--- src/rtl/ddr3_addr_cmd_dly_seq_if.sv ---
// DDR3 addr/cmd delay sequencer bus.
// Calibration request side plus lane-controller delay-line side.
interface ddr3_addr_cmd_dly_seq_if;
  logic       REQ_VALID;
  logic       REQ_READY;
  logic       REQ_LOAD;
  logic       REQ_DIR;
  logic [6:0] REQ_STEPS;
  logic       DONE;
  logic       ERR;
  logic [7:0] TAP_COUNT;
  logic       DELAY_LINE_SEL;
  logic       DELAY_LINE_LOAD;
  logic       DELAY_LINE_DIRECTION;
  logic       DELAY_LINE_MOVE;
  logic       HS_IO_CLK_PAUSE;
  logic       TX_DELAY_LINE_OUT_OF_RANGE;

  modport master (
    output REQ_VALID, REQ_LOAD, REQ_DIR, REQ_STEPS,
    output TX_DELAY_LINE_OUT_OF_RANGE,
    input  REQ_READY, DONE, ERR, TAP_COUNT,
    input  DELAY_LINE_SEL, DELAY_LINE_LOAD,
    input  DELAY_LINE_DIRECTION, DELAY_LINE_MOVE,
    input  HS_IO_CLK_PAUSE
  );

  modport slave (
    input  REQ_VALID, REQ_LOAD, REQ_DIR, REQ_STEPS,
    input  TX_DELAY_LINE_OUT_OF_RANGE,
    output REQ_READY, DONE, ERR, TAP_COUNT,
    output DELAY_LINE_SEL, DELAY_LINE_LOAD,
    output DELAY_LINE_DIRECTION, DELAY_LINE_MOVE,
    output HS_IO_CLK_PAUSE
  );
endinterface

--- src/rtl/ddr3_addr_cmd_dly_seq.sv ---
// DDR3 addr/cmd delay-line sequencer.
// Wraps tap load/move pulses in an HS_IO_CLK pause window.
module ddr3_addr_cmd_dly_seq #(
  parameter int PAUSE_SETUP = 2,
  parameter int MOVE_GAP    = 3,
  parameter int PAUSE_HOLD  = 2,
  parameter int LOAD_TAP    = 1,
  parameter int MAX_TAP     = 127
) (
  input logic FAB_CLK,
  input logic RESET,
  ddr3_addr_cmd_dly_seq_if.slave bus
);

  typedef enum logic [2:0] {
    IDLE, PAUSE, ACT, GAP, UNPAUSE, DONE_ST
  } state_t;

  localparam logic [3:0] SETUP_C = 4'(PAUSE_SETUP - 1);
  localparam logic [3:0] GAP_C   = 4'(MOVE_GAP - 1);
  localparam logic [3:0] HOLD_C  = 4'(PAUSE_HOLD - 1);
  localparam logic [7:0] LOAD_C  = 8'(LOAD_TAP);
  localparam logic [7:0] MAX_C   = 8'(MAX_TAP);

  state_t     state, state_nx;
  logic [3:0] cnt, cnt_nx;
  logic [6:0] steps, steps_nx;
  logic       ld, ld_nx;
  logic       dir, dir_nx;
  logic [7:0] tap, tap_nx;
  logic       err, err_nx;
  logic       load_q, load_nx;
  logic       move_q, move_nx;
  logic       pause_q, dir_q, ready_q, done_q;
  logic       try_act, blocked;

  assign blocked = dir ? (tap >= MAX_C) : (tap == 8'd0);

  // next-state, counters, tap tracking and pulse generation
  always_comb begin
    state_nx = state;
    cnt_nx   = (cnt == 4'd0) ? 4'd0 : cnt - 4'd1;
    steps_nx = steps;
    ld_nx    = ld;
    dir_nx   = dir;
    tap_nx   = tap;
    err_nx   = err;
    load_nx  = 1'b0;
    move_nx  = 1'b0;
    try_act  = 1'b0;
    unique case (state)
      IDLE: begin
        if (bus.REQ_VALID) begin
          ld_nx    = bus.REQ_LOAD;
          dir_nx   = bus.REQ_DIR & ~bus.REQ_LOAD;
          steps_nx = bus.REQ_LOAD ? 7'd0 : bus.REQ_STEPS;
          err_nx   = 1'b0;
          if (!bus.REQ_LOAD && bus.REQ_STEPS == 7'd0) begin
            state_nx = DONE_ST;
          end else begin
            state_nx = PAUSE;
            cnt_nx   = SETUP_C;
          end
        end
      end
      PAUSE: begin
        if (cnt == 4'd0) try_act = 1'b1;
      end
      ACT: begin
        state_nx = GAP;
        cnt_nx   = GAP_C;
      end
      GAP: begin
        if (cnt == 4'd0) begin
          if (bus.TX_DELAY_LINE_OUT_OF_RANGE) begin
            err_nx   = 1'b1;
            state_nx = UNPAUSE;
            cnt_nx   = HOLD_C;
          end else if (steps != 7'd0) begin
            try_act = 1'b1;
          end else begin
            state_nx = UNPAUSE;
            cnt_nx   = HOLD_C;
          end
        end
      end
      UNPAUSE: begin
        if (cnt == 4'd0) state_nx = DONE_ST;
      end
      DONE_ST: state_nx = IDLE;
      default: state_nx = IDLE;
    endcase
    if (try_act) begin
      if (ld) begin
        state_nx = ACT;
        load_nx  = 1'b1;
        tap_nx   = LOAD_C;
      end else if (blocked) begin
        err_nx   = 1'b1;
        state_nx = UNPAUSE;
        cnt_nx   = HOLD_C;
      end else begin
        state_nx = ACT;
        move_nx  = 1'b1;
        steps_nx = steps - 7'd1;
        tap_nx   = dir ? tap + 8'd1 : tap - 8'd1;
      end
    end
  end

  // state, tracking and registered outputs
  always_ff @(posedge FAB_CLK) begin
    if (RESET) begin
      state   <= IDLE;
      cnt     <= 4'd0;
      steps   <= 7'd0;
      ld      <= 1'b0;
      dir     <= 1'b0;
      tap     <= LOAD_C;
      err     <= 1'b0;
      load_q  <= 1'b0;
      move_q  <= 1'b0;
      pause_q <= 1'b0;
      dir_q   <= 1'b0;
      ready_q <= 1'b1;
      done_q  <= 1'b0;
    end else begin
      state   <= state_nx;
      cnt     <= cnt_nx;
      steps   <= steps_nx;
      ld      <= ld_nx;
      dir     <= dir_nx;
      tap     <= tap_nx;
      err     <= err_nx;
      load_q  <= load_nx;
      move_q  <= move_nx;
      pause_q <= (state_nx == PAUSE) || (state_nx == ACT)
              || (state_nx == GAP);
      dir_q   <= ((state_nx == PAUSE) || (state_nx == ACT)
              || (state_nx == GAP) || (state_nx == UNPAUSE))
              ? dir_nx : 1'b0;
      ready_q <= (state_nx == IDLE);
      done_q  <= (state_nx == DONE_ST);
    end
  end

  assign bus.REQ_READY            = ready_q;
  assign bus.DONE                 = done_q;
  assign bus.ERR                  = err;
  assign bus.TAP_COUNT            = tap;
  assign bus.DELAY_LINE_SEL       = pause_q;
  assign bus.HS_IO_CLK_PAUSE      = pause_q;
  assign bus.DELAY_LINE_LOAD      = load_q;
  assign bus.DELAY_LINE_MOVE      = move_q;
  assign bus.DELAY_LINE_DIRECTION = dir_q;

endmodule

--- src/flat_wrapper.sv ---
// flat-port wrapper written by rule: the top's interface ports become plain ports
module ddr3_addr_cmd_dly_seq_flat 
#(
  parameter int PAUSE_SETUP = 2,
  parameter int MOVE_GAP    = 3,
  parameter int PAUSE_HOLD  = 2,
  parameter int LOAD_TAP    = 1,
  parameter int MAX_TAP     = 127
)
  (FAB_CLK, RESET, bus_REQ_VALID, bus_REQ_LOAD, bus_REQ_DIR, bus_REQ_STEPS, bus_TX_DELAY_LINE_OUT_OF_RANGE, bus_REQ_READY, bus_DONE, bus_ERR, bus_TAP_COUNT, bus_DELAY_LINE_SEL, bus_DELAY_LINE_LOAD, bus_DELAY_LINE_DIRECTION, bus_DELAY_LINE_MOVE, bus_HS_IO_CLK_PAUSE);
  ddr3_addr_cmd_dly_seq_if bus_i ();
  input logic FAB_CLK;
  input logic RESET;
  input wire logic [$bits(bus_i.REQ_VALID)-1:0] bus_REQ_VALID;
  input wire logic [$bits(bus_i.REQ_LOAD)-1:0] bus_REQ_LOAD;
  input wire logic [$bits(bus_i.REQ_DIR)-1:0] bus_REQ_DIR;
  input wire logic [$bits(bus_i.REQ_STEPS)-1:0] bus_REQ_STEPS;
  input wire logic [$bits(bus_i.TX_DELAY_LINE_OUT_OF_RANGE)-1:0] bus_TX_DELAY_LINE_OUT_OF_RANGE;
  output wire logic [$bits(bus_i.REQ_READY)-1:0] bus_REQ_READY;
  output wire logic [$bits(bus_i.DONE)-1:0] bus_DONE;
  output wire logic [$bits(bus_i.ERR)-1:0] bus_ERR;
  output wire logic [$bits(bus_i.TAP_COUNT)-1:0] bus_TAP_COUNT;
  output wire logic [$bits(bus_i.DELAY_LINE_SEL)-1:0] bus_DELAY_LINE_SEL;
  output wire logic [$bits(bus_i.DELAY_LINE_LOAD)-1:0] bus_DELAY_LINE_LOAD;
  output wire logic [$bits(bus_i.DELAY_LINE_DIRECTION)-1:0] bus_DELAY_LINE_DIRECTION;
  output wire logic [$bits(bus_i.DELAY_LINE_MOVE)-1:0] bus_DELAY_LINE_MOVE;
  output wire logic [$bits(bus_i.HS_IO_CLK_PAUSE)-1:0] bus_HS_IO_CLK_PAUSE;
  assign bus_i.REQ_VALID = bus_REQ_VALID;
  assign bus_i.REQ_LOAD = bus_REQ_LOAD;
  assign bus_i.REQ_DIR = bus_REQ_DIR;
  assign bus_i.REQ_STEPS = bus_REQ_STEPS;
  assign bus_i.TX_DELAY_LINE_OUT_OF_RANGE = bus_TX_DELAY_LINE_OUT_OF_RANGE;
  assign bus_REQ_READY = bus_i.REQ_READY;
  assign bus_DONE = bus_i.DONE;
  assign bus_ERR = bus_i.ERR;
  assign bus_TAP_COUNT = bus_i.TAP_COUNT;
  assign bus_DELAY_LINE_SEL = bus_i.DELAY_LINE_SEL;
  assign bus_DELAY_LINE_LOAD = bus_i.DELAY_LINE_LOAD;
  assign bus_DELAY_LINE_DIRECTION = bus_i.DELAY_LINE_DIRECTION;
  assign bus_DELAY_LINE_MOVE = bus_i.DELAY_LINE_MOVE;
  assign bus_HS_IO_CLK_PAUSE = bus_i.HS_IO_CLK_PAUSE;
  ddr3_addr_cmd_dly_seq #(.PAUSE_SETUP(PAUSE_SETUP), .MOVE_GAP(MOVE_GAP), .PAUSE_HOLD(PAUSE_HOLD), .LOAD_TAP(LOAD_TAP), .MAX_TAP(MAX_TAP)) u_core (.FAB_CLK(FAB_CLK), .RESET(RESET), .bus(bus_i));
endmodule
--- config.mk ---
export PLATFORM = asap7
export DESIGN_NAME = ddr3_addr_cmd_dly_seq_flat
export DESIGN_NICKNAME = d
export VERILOG_FILES = /design/src/rtl/ddr3_addr_cmd_dly_seq_if.sv /design/src/rtl/ddr3_addr_cmd_dly_seq.sv /design/src/flat_wrapper.sv
export SDC_FILE = /design/constraint.sdc
export NUM_CORES = 1
export LEC_CHECK = 0
export BUFFER_PORTS_ARGS = -buffer_cell BUFx2_ASAP7_75t_R
export CORE_UTILIZATION = 59
export CORNER = BC
export CTS_BUF_LIST = BUFx4_ASAP7_75t_R BUFx8_ASAP7_75t_R
export DETAILED_ROUTE_END_ITERATION = 8
export GPL_ROUTABILITY_DRIVEN = 0
export GPL_TIMING_DRIVEN = 0
export PLACE_DENSITY = 0.82
export SYNTH_ARGS = -nofsm -noshare
export SYNTH_HDL_FRONTEND = slang
export SYNTH_SLANG_ARGS = --single-unit
--- constraint.sdc ---
# times in ps, capacitances in fF
create_clock -name FAB_CLK -period 270 [get_ports FAB_CLK]
set_input_delay 13.5 -clock FAB_CLK [delete_from_list [all_inputs] [get_ports FAB_CLK]]
set_output_delay 13.5 -clock FAB_CLK [all_outputs]
set_load 5 [all_outputs]
==> results of run 1 <==
==> logic make-up after synthesis <==
group / after synthesis
AOI/OAI and AO/OA: 64
xor gates and xnor gates: 4
adders and majority gates: 1
buffers and inverters: 51
DFF: 31
and+or+nand+nor: 87
==> synthesized netlist by cell type (4+ instances only) <==
master    number
AND2x2         9
AO21x1         9
AOI21x1        6
OA21x2        13
AOI211x1       4
NAND2x1        8
BUFx2          9
OR4x1          4
DFFHQNx1      31
INVx1         33
OR3x1         11
AND4x1        13
AND3x1        17
AO32x1         6
NOR2x1        10
NOR3x1         6
OA31x2         5
OA211x2        9
AO22x1         4
==> sequential cells by signal, indices dropped and copies added (netlist names) <==
signal,flops
u_core.bus.DELAY_LINE_MOVE,1
u_core.bus.ERR,1
u_core.bus.DELAY_LINE_LOAD,1
u_core.bus.REQ_READY,1
u_core.ld,1
u_core.bus.TAP_COUNT,8
u_core.steps,7
u_core.dir,1
u_core.state,3
u_core.cnt,4
u_core.bus.DELAY_LINE_SEL,1
u_core.bus.DONE,1
u_core.bus.DELAY_LINE_DIRECTION,1
==> cell usage in the layout (no fill, tap or decap), drive strengths merged <==
master,netlist,final
AND2,9,9
AND3,17,17
AND4,14,14
AND5,1,1
AO21,9,9
AO22,4,4
AO221,3,3
AO32,7,7
AOI21,6,6
AOI211,4,4
BUF,17,54
DFFHQN,31,31
FA,1,1
INV,34,35
NAND2,8,8
NOR2,11,11
NOR3,6,6
OA21,13,13
OA211,9,9
OA31,5,5
OAI21,3,3
OAI22,1,1
OR2,2,2
OR3,11,11
OR4,6,6
OR5,2,2
XNOR2,2,2
XOR2,2,2
==> worst max-delay path, cell delays in order (launching register included) <==
cell      delay (ps)
DFFHQNx1          52
AND4x1            39
AND4x1            29
AO21x1            16
BUFx6f            16
BUFx4f            20
AND3x1            21
OA31x2            20
==> per-layer routing <==
layer / vias up / GRT usage, % / wire length (um)
M1: 924 / - / -
M2: 1227 / 22.0 / 221
M3: 164 / 18.6 / 278
M4: 18 / 2.48 / 75
M5: 0 / 2.54 / 16
M6: 0 / 0 / 0
M7: - / 0 / 0
==> how the worst max path moves through the flow <==
stage | slack (ps) | start | endpoint
finish | 47 | u_core.cnt[0] | u_core.bus.TAP_COUNT[6]
global route | 40 | u_core.cnt[0] | u_core.bus.TAP_COUNT[6]
CTS | 49 | u_core.cnt[0] | u_core.bus.TAP_COUNT[6]
detailed placement | 47 | u_core.cnt[0] | u_core.bus.TAP_COUNT[6]
global placement | 47 | u_core.cnt[0] | u_core.bus.TAP_COUNT[6]
floorplan | 59 | u_core.cnt[0] | u_core.bus.TAP_COUNT[6]
==> repair_timing <==
action / 4_1_cts / 5_1_grt
hold buffers: 1 / 1
gates resized for setup: 0 / 0
endpoints found under the hold margin: 1 / 1
==> stage by stage <==
step / instances / setup WS, ps / area (um2) / hold slack [ps]
floorplan: 238 / 59.1 / 29.5 / 24.9
global placement: 316 / 46.9 / 33.0 / 43.0
detailed placement: 316 / 46.5 / 33.0 / 43.2
CTS: 325 / 49.3 / 33.8 / 0.317
global route: 326 / 40.1 / 33.9 / 0.582
finish: 326 / 46.5 / 33.9 / 1.83
==> final cells by class <==
class                           count  area [um2]
Tap cell                           50        1.46
Fill cell                         269        13.5
Clock buffer                        7       0.714
Sequential cell                    31        9.04
Buffer                             17        1.59
Timing Repair Buffer               30        2.19
Multi-Input combinational cell    156        17.3
Clock inverter                      1      0.0583
Inverter                           34        1.50
==> power by group <==
group          internal [W]  switching (W)  leakage, nW  total, W
Combinational      0.000322       0.000363         16.0  0.000685
Clock             0.0000628      0.0000590        0.565  0.000122
Sequential         0.000261      0.0000476         5.01  0.000309
Total              0.000646       0.000470         21.5   0.00112
==> impl_metrics.json, run 1 <==
{
  "status": "finished clean",
  "start_util_pct": 62.2,
  "cts.sink_count": 31,
  "avgSynthCellArea_um2": 0.124,
  "clk_path_buf_depth": 2,
  "wl_um": 591,
  "core_area_um2": 47.4,
  "fmax_mhz": 4480,
  "endpoint_kind": "flop",
  "fin_crit_sh_pct": 82.8,
  "yosys-top-cells-area": "DFFHQNx1 31%, AND3x1 5.0%, INVx1 4.9%, AND4x1 4.5%, OA21x2 4.5%",
  "syn_inst": 238,
  "synthSimpleGateAreaFrac_pct": 29.0,
  "dieWidth_um": 9.07,
  "worst_ep_required_time_ps": 303,
  "rr_endpoint": "u_core.bus.TAP_COUNT[6]",
  "root_buffer": "BUFx4",
  "r2r_cells": 7,
  "min_from": "bus_REQ_DIR",
  "grt_max_degree": 11,
  "antenna_left": 0,
  "synth_xor_xnor_area_share_pct": 2.18,
  "synth-compound-area-share_pct": 27.0,
  "grt_usage_pct": 9.42,
  "worst-setup-path-type": "flop to flop",
  "post_cts.repair.setup_buffers": 0,
  "port_buffers": 28,
  "drt_iter0_drc": 65,
  "ys.flop_type": "DFFHQNx1",
  "synth_top_cell_by_area": "DFFHQNx1",
  "ys_async_sr_fraction_pct": 0,
  "hold_viol_final": 0,
  "vdd_drop_max_mv": 7.47,
  "cts_tree": "built",
  "cts_buffers": 5,
  "tns_ps": 0,
  "ys_seq_elements": 31,
  "max-slew-margin-rel_pct": 82.9,
  "power_density_mw_per_mm2": 33000,
  "grt_overflow": 0,
  "layout-area-overhead-vs-synth_pct": 15.0,
  "p_leak_nw": 21.5,
  "yosysWarningCount": 1,
  "vias": 2333,
  "reg2reg_from": "u_core.cnt[0]",
  "hp-class": "input pin to flop",
  "die_h_um": 9.07,
  "ys_seq_area_share_pct": 30.7,
  "period_minus_slack_ps": 223,
  "worst_pin_slew_ps": 54.8,
  "synth_comb_area_leader": "simple AND/OR/NAND/NOR gates",
  "holdPathStages": 3,
  "viasPerCell": 7.16,
  "drv_cap": 0,
  "r2r_slack_ps": 47,
  "clock_latency_ps": 40,
  "worstPathMaxFanout": 10,
  "skew_ps": 2.57,
  "synthAdderAreaFrac_pct": 0.693,
  "rsz0062_at_grt": "no",
  "path_clk_slew_ps": 15,
  "fin_util_pct": 71.5,
  "fp.dieArea_um2": 82.2,
  "slew_violations": 0,
  "grt_pass1_wl_um": 966,
  "critPathArrivalTime_ps": 257,
  "finalPower_w": 0.00112,
  "firstDrtPassIters": 3,
  "setup_viol": 0,
  "grt_pass1_vias": 2117,
  "drc": 0,
  "synth_nets": 252,
  "rows": 25,
  "htree_levels": 2,
  "holdPathEnd": "u_core.dir",
  "routedWlPerCell_um": 1.81,
  "synth_cell_type_count": 36,
  "dp.final_hpwl_um": 440,
  "layout.nets": 289,
  "boundaryPins": 29,
  "n_antenna_cell": 0,
  "worstSetupStartpointType": "flop",
  "syn_area_um2": 29.5,
  "drive_gt1_share_pct": 37.3,
  "yosys.area.top_type_share_pct": 30.7
}
Note: power is estimated with default switching activity, not from simulation.
==> inputs of run 2 (changes only) <==
Settings changed: CORE_UTILIZATION 59 to 54, PLACE_DENSITY 0.82 to 0.8.
Clock period 270 ps to 200 ps, I/O delays scaled along.
==> run 2 against run 1 <==
Via count grew 6.4%. Sequential cell count did not move. Largest cell class unchanged. Non-clock buffer count rose by 30. Core utilization fell by 2.6 points. First-iteration DRC count decreased by 34%. Critical endpoint unchanged. Total power increased by 46%.
==> impl_metrics.json, run 2 (synthesis results as in run 1) <==
{
  "status": "finished clean",
  "slew_violations": 0,
  "grt_usage_pct": 8.81,
  "n_antenna_cell": 0,
  "skew_ps": 2.66,
  "setup_viol": 0,
  "drt_iter0_drc": 43,
  "path_clk_slew_ps": 16,
  "clk_path_buf_depth": 2,
  "port_buffers": 28,
  "r2r_slack_ps": 0.4,
  "grt_max_degree": 11,
  "drv_cap": 0,
  "wl_um": 641,
  "fin_ws_ps": 0.365,
  "final_common_cell": "BUFx2",
  "hold_viol_final": 0,
  "fp.dieArea_um2": 88.1,
  "grt_overflow": 0,
  "worstSetupStartpointType": "flop",
  "worst-setup-path-type": "flop to flop",
  "reg2reg_from": "u_core.cnt[0]",
  "crit_chain": "AND4x2, AND4x1, AO21x1, BUFx6f, BUFx12f, AND3x1, OA31x2",
  "cts_buffers": 5,
  "holdPathStages": 3,
  "period_minus_slack_ps": 200,
  "htree_levels": 2,
  "worst_ep_required_time_ps": 234,
  "endpoint_kind": "flop",
  "cts.sink_count": 31,
  "wl_m3_um": 310,
  "grt_pass1_wl_um": 986,
  "fmax_mhz": 5010,
  "start_util_pct": 55.0,
  "r2r_cells": 7,
  "rows": 27,
  "antenna_left": 0,
  "cp.buffers_inverters": 2,
  "worst_path_largest_cell_delay_ps": 43,
  "min_from": "bus_TX_DELAY_LINE_OUT_OF_RANGE",
  "final_cell_mix": "41 x BUFx2, 33 x INVx1, 30 x BUFx3",
  "fin_crit_sh_pct": 99.8,
  "routed-wl-m4_um": 73,
  "pre_cts_slack_ps": -19.7,
  "routedWlPerCell_um": 1.79,
  "die_h_um": 9.39,
  "boundaryPins": 29,
  "worst_pin_slew_ps": 46.7,
  "vdd_drop_max_mv": 8.20,
  "stdcell_count": 359,
  "postPlaceCellArea_um2": 33.2,
  "rsz0062_at_grt": "yes",
  "slowest_stage": "DFFHQNx2",
  "grt_pass1_vias": 2107,
  "vias": 2482,
  "hp-class": "input pin to flop",
  "dp.final_hpwl_um": 440,
  "layout-area-overhead-vs-synth_pct": 25.2,
  "core_area_um2": 53.5,
  "worstPathMaxFanout": 10,
  "routed.top_layer": "M5",
  "m2_length_um": 242,
  "max-slew-margin-rel_pct": 85.4,
  "firstDrtPassIters": 2,
  "root_buffer": "BUFx4",
  "largest_reg_flops": 8,
  "viasPerCell": 6.91,
  "finish.instance_area_um2": 36.9,
  "layout.nets": 319,
  "holdPathEnd": "u_core.bus.ERR",
  "power_density_mw_per_mm2": 44100,
  "cts_tree": "built",
  "path_delay_family": "simple AND/OR/NAND/NOR gates",
  "drive_gt1_share_pct": 45.2,
  "critPathArrivalTime_ps": 233,
  "post-place-cells": 320,
  "drc": 0,
  "dieWidth_um": 9.39,
  "rr_endpoint": "u_core.bus.TAP_COUNT[6]",
  "p_leak_nw": 25.6,
  "clock_latency_ps": 41,
  "tns_ps": 0
}
-- run 2: changes by cell type in the layout (fill, tap and decap cells not counted), sizes merged --
cell / before / now
BUF: 54 / 83
-- run 2: final cells by class --
type                       instances  area, um2
clock inverter                     1     0.0583
sequential                        31       9.11
inverter                          34       1.52
clock buffer                       6      0.685
fill                             293       16.7
tap                               54       1.57
multi-input combinational        156       17.3
buffer                            16       1.63
timing repair buffer              61       4.97
-- run 2: timing repair --
item / in CTS / in global routing
setup endpoints to repair: 17 / 9
gates cloned: 0 / 0
resized for setup: 5 / 2
setup buffers: 17 / 11
hold buffers: 5 / 0
hold endpoints to repair: 5 / 0
pin swaps: 7 / 9
-- run 2: metal layers --
layer	GRT usage [%]	up-vias
M7	0	-
M6	0	0
M5	2.34	0
M4	3.03	17
M3	17.7	163
M2	19.6	1319
M1	-	983
-- run 2: worst max-delay path by stage --
stage / startpoint / endpoint / slack (ps) / depth (start not counted)
final: u_core.cnt[0] / u_core.bus.TAP_COUNT[6] / 0.4 / 7
after global routing: u_core.cnt[0] / u_core.bus.TAP_COUNT[6] / -3 / 7
after CTS: u_core.cnt[0] / u_core.bus.DELAY_LINE_DIRECTION / 0.6 / 6
after detailed placement: u_core.steps[2] / u_core.steps[5] / -20 / 6
after global placement: u_core.steps[2] / u_core.steps[1] / -19 / 6
after floorplan: u_core.cnt[0] / u_core.bus.TAP_COUNT[6] / -3 / 7
-- run 2: power by group --
group | internal, W | switching [W] | leakage, nW
logic | 0.000528 | 0.000531 | 19.8
registers | 0.000356 | 0.0000473 | 5.21
clock network | 0.0000838 | 0.0000811 | 0.565
-- run 2: worst min-delay path, cell delays in order --
cell and delay [ps]:
BUFx2 13, AO32x1 16, OA21x2 16
-- run 2: stage by stage --
stage                     utilization [%]  hold slack [ps]  power [W]
after detailed placement             62.1             39.3    0.00136
after floorplan                         -             21.4    0.00125
final                                68.9            0.958    0.00163
after CTS                            67.3             1.00    0.00157
after global routing                 68.9            0.413    0.00167
after global placement               62.1             39.1    0.00136
==> inputs of run 3 (changes only) <==
Settings changed: ABC_AREA set to 1, CORE_UTILIZATION 54 to 50, PLACE_DENSITY 0.8 to 0.74.
==> run 3 against run 2 <==
The run now ends with hold timing unresolved. Via count shrank 0.52%. Register-to-register slack improved by 3 ps. Worst setup slack gained 3.0 ps. Largest cell class unchanged. Largest power group unchanged. Sequential share of layout area decreased by 2.5 points. Sequential cell count unchanged. Global-route usage fell by 1.0 points. Combinational power up 58%. Wire length shrank 4.7%. Synthesized area rose by 12%.
==> impl_metrics.json, run 3 <==
{
  "drive_gt1_share_pct": 44.9,
  "htree_levels": 2,
  "grt_overflow": 0,
  "wl_m3_um": 297,
  "timing.critical_path.from": "u_core.dir",
  "swShare_pct": 45.0,
  "reg2reg_from": "u_core.dir",
  "crit_chain": "BUFx6f, BUFx6f, XNOR2x2, NAND2x2, OA21x2, XNOR2x2, OA21x2, NOR2x1",
  "p_leak_nw": 29.0,
  "routed.top_layer": "M5",
  "synth_nets": 295,
  "yosysWarningCount": 1,
  "root_buffer": "BUFx4",
  "boundaryPins": 29,
  "whs_ps": -0.604,
  "yosys-top-cells-area": "DFFHQNx1 27%, AOI21x1 8.5%, NAND2x1 8.5%, NOR2x1 6.4%, INVx1 5.6%",
  "power_density_mw_per_mm2": 57100,
  "n_fill_cell": 333,
  "worst_path_largest_cell_delay_ps": 45,
  "syn_inst": 281,
  "layout-area-overhead-vs-synth_pct": 25.7,
  "grt_pass1_vias": 2284,
  "slew_violations": 0,
  "p_switching_w": 0.00106,
  "drc": 0,
  "m2_length_um": 239,
  "p_seq_share_pct": 20.5,
  "finalPower_w": 0.00236,
  "vdd_drop_max_mv": 10.9,
  "yosys.area.top_type_share_pct": 27.5,
  "firstDrtPassIters": 2,
  "setup_viol": 0,
  "hp-class": "input pin to flop",
  "avgSynthCellArea_um2": 0.117,
  "vias": 2469,
  "drv_cap": 0,
  "n_antenna_cell": 0,
  "hold_viol_final": 1,
  "worst_pin_slew_ps": 54.8,
  "netlist_top_cells_count": "42 x INVx1, 32 x NAND2x1, 31 x DFFHQNx1",
  "violations": "hold timing",
  "drt_iter0_drc": 27,
  "endpoint_kind": "flop",
  "grt_usage_pct": 7.78,
  "clock_latency_ps": 41,
  "dp.final_hpwl_um": 447,
  "rsz0062_at_grt": "yes",
  "skew_ps": 2.50,
  "ys_seq_elements": 31,
  "rr_endpoint": "u_core.bus.TAP_COUNT[4]",
  "die_h_um": 10.1,
  "worstPathMaxFanout": 7,
  "rows": 29,
  "grt_max_degree": 11,
  "routed-wl-m4_um": 61,
  "max-slew-margin-rel_pct": 82.9,
  "p_int_w": 0.00130,
  "start_util_pct": 52.2,
  "ys.flop_type": "DFFHQNx1",
  "layout.nets": 365,
  "cts.sink_count": 31,
  "path_clk_slew_ps": 16,
  "fin_crit_sh_pct": 98.3,
  "worst-setup-path-type": "flop to flop",
  "grt_pass1_wl_um": 1010,
  "status": "finished with violations",
  "power_frac_clock_pct": 8.4,
  "worst_ep_required_time_ps": 233,
  "slowest_stage": "DFFHQNx1",
  "synth_top_cell_by_area": "DFFHQNx1",
  "fp.dieArea_um2": 102,
  "cts_buffers": 5,
  "fin_ws_ps": 3.37,
  "wl_um": 611,
  "tns_ps": 0,
  "final_cell_mix": "40 x INVx1, 39 x BUFx2, 31 x NAND2x1",
  "fmax_mhz": 5090,
  "combPwrFrac_pct": 71.1,
  "port_buffers": 28,
  "synth_cell_type_count": 33,
  "dieWidth_um": 10.1,
  "yosysMostFrequentCell": "INVx1",
  "cts_tree": "built",
  "clk_path_buf_depth": 2,
  "critPathArrivalTime_ps": 230,
  "viasPerCell": 6.02,
  "pre_cts_slack_ps": -34.6,
  "antenna_left": 0,
  "core_area_um2": 63.0,
  "r2r_cells": 8,
  "critPathCapture": "u_core.bus.TAP_COUNT[4]",
  "ys_seq_area_share_pct": 27.5,
  "syn_area_um2": 32.9,
  "routedWlPerCell_um": 1.49,
  "ys_async_sr_fraction_pct": 0,
  "worstSetupStartpointType": "flop",
  "period_minus_slack_ps": 197,
  "largest_reg_flops": 8,
  "final_common_cell": "INVx1",
  "r2r_slack_ps": 3
}
-- run 3: cell type report --
cell class                      instances  area [um2]  area share [%]
Inverter                               50        2.48            6.00
Buffer                                  9       0.846            2.05
Sequential cell                        31        9.19            22.2
Clock buffer                            8       0.962            2.33
Multi-Input combinational cell        191        21.0            50.8
Timing Repair Buffer                   63        5.18            12.5
Tap cell                               58        1.69            4.09
-- run 3: worst min path at each step --
stage / start / end / slack [ps] / cells after the start
2_1_floorplan: RESET / u_core.bus.TAP_COUNT[7] / 15 / 3
3_3_place_gp: RESET / u_core.bus.TAP_COUNT[4] / 36 / 3
3_5_place_dp: RESET / u_core.bus.TAP_COUNT[4] / 37 / 3
4_1_cts: bus_REQ_STEPS[1] / u_core.steps[1] / 0.2 / 4
5_1_grt: bus_REQ_STEPS[1] / u_core.steps[1] / 0.2 / 4
6_report: bus_REQ_STEPS[5] / u_core.steps[5] / -0.6 / 4
-- run 3: worst max-delay path: cells and delay by family (launching register included) --
family | cells | cell delay (ps)
AOI/OAI and AO/OA | 2 | 36
buffers and inverters | 2 | 32
xor gates and xnor gates | 2 | 55
DFF | 1 | 45
and+or+nand+nor | 2 | 18
-- run 3: power by group through the flow --
stage          clock network (W)  registers (W)  logic [W]
3_3_place_gp                   0       0.000502    0.00146
2_1_floorplan                  0       0.000494    0.00133
5_1_grt                 0.000206       0.000490    0.00174
4_1_cts                 0.000200       0.000479    0.00164
3_5_place_dp                   0       0.000503    0.00147
6_report                0.000198       0.000484    0.00168
-- run 3: kinds of logic after synthesis --
family,after synthesis,synth area share [%]
buffers and inverters,59,9.45
XOR/XNOR,12,5.85
flip-flops,31,27.5
adder cells (fa/ha/maj),1,0.621
AO/OA/AOI/OAI,75,25.5
AND/OR/NAND/NOR,103,31.1
-- run 3: layer usage --
metal	GRT usage, %	vias up
M1	-	1031
M2	17.4	1296
M3	15.6	124
M4	2.68	18
M5	2.03	0
M6	0	0
M7	0	-
-- run 3: stage by stage --
stage	hold WS [ps]	utilization, %	cell area [um2]	cells
2_1_floorplan	15.0	-	32.9	281
3_3_place_gp	36.3	58.2	36.7	367
3_5_place_dp	36.6	58.2	36.7	367
4_1_cts	0.214	63.9	40.3	403
5_1_grt	0.245	65.6	41.3	410
6_report	-0.604	65.6	41.3	410
-- run 3: timing repair --
item,4_1_cts,5_1_grt
hold buffers,7,0
gates resized for setup,12,11
setup endpoints to repair,25,11
pin swaps,7,8
hold endpoints to repair,8,0
setup buffers,21,7
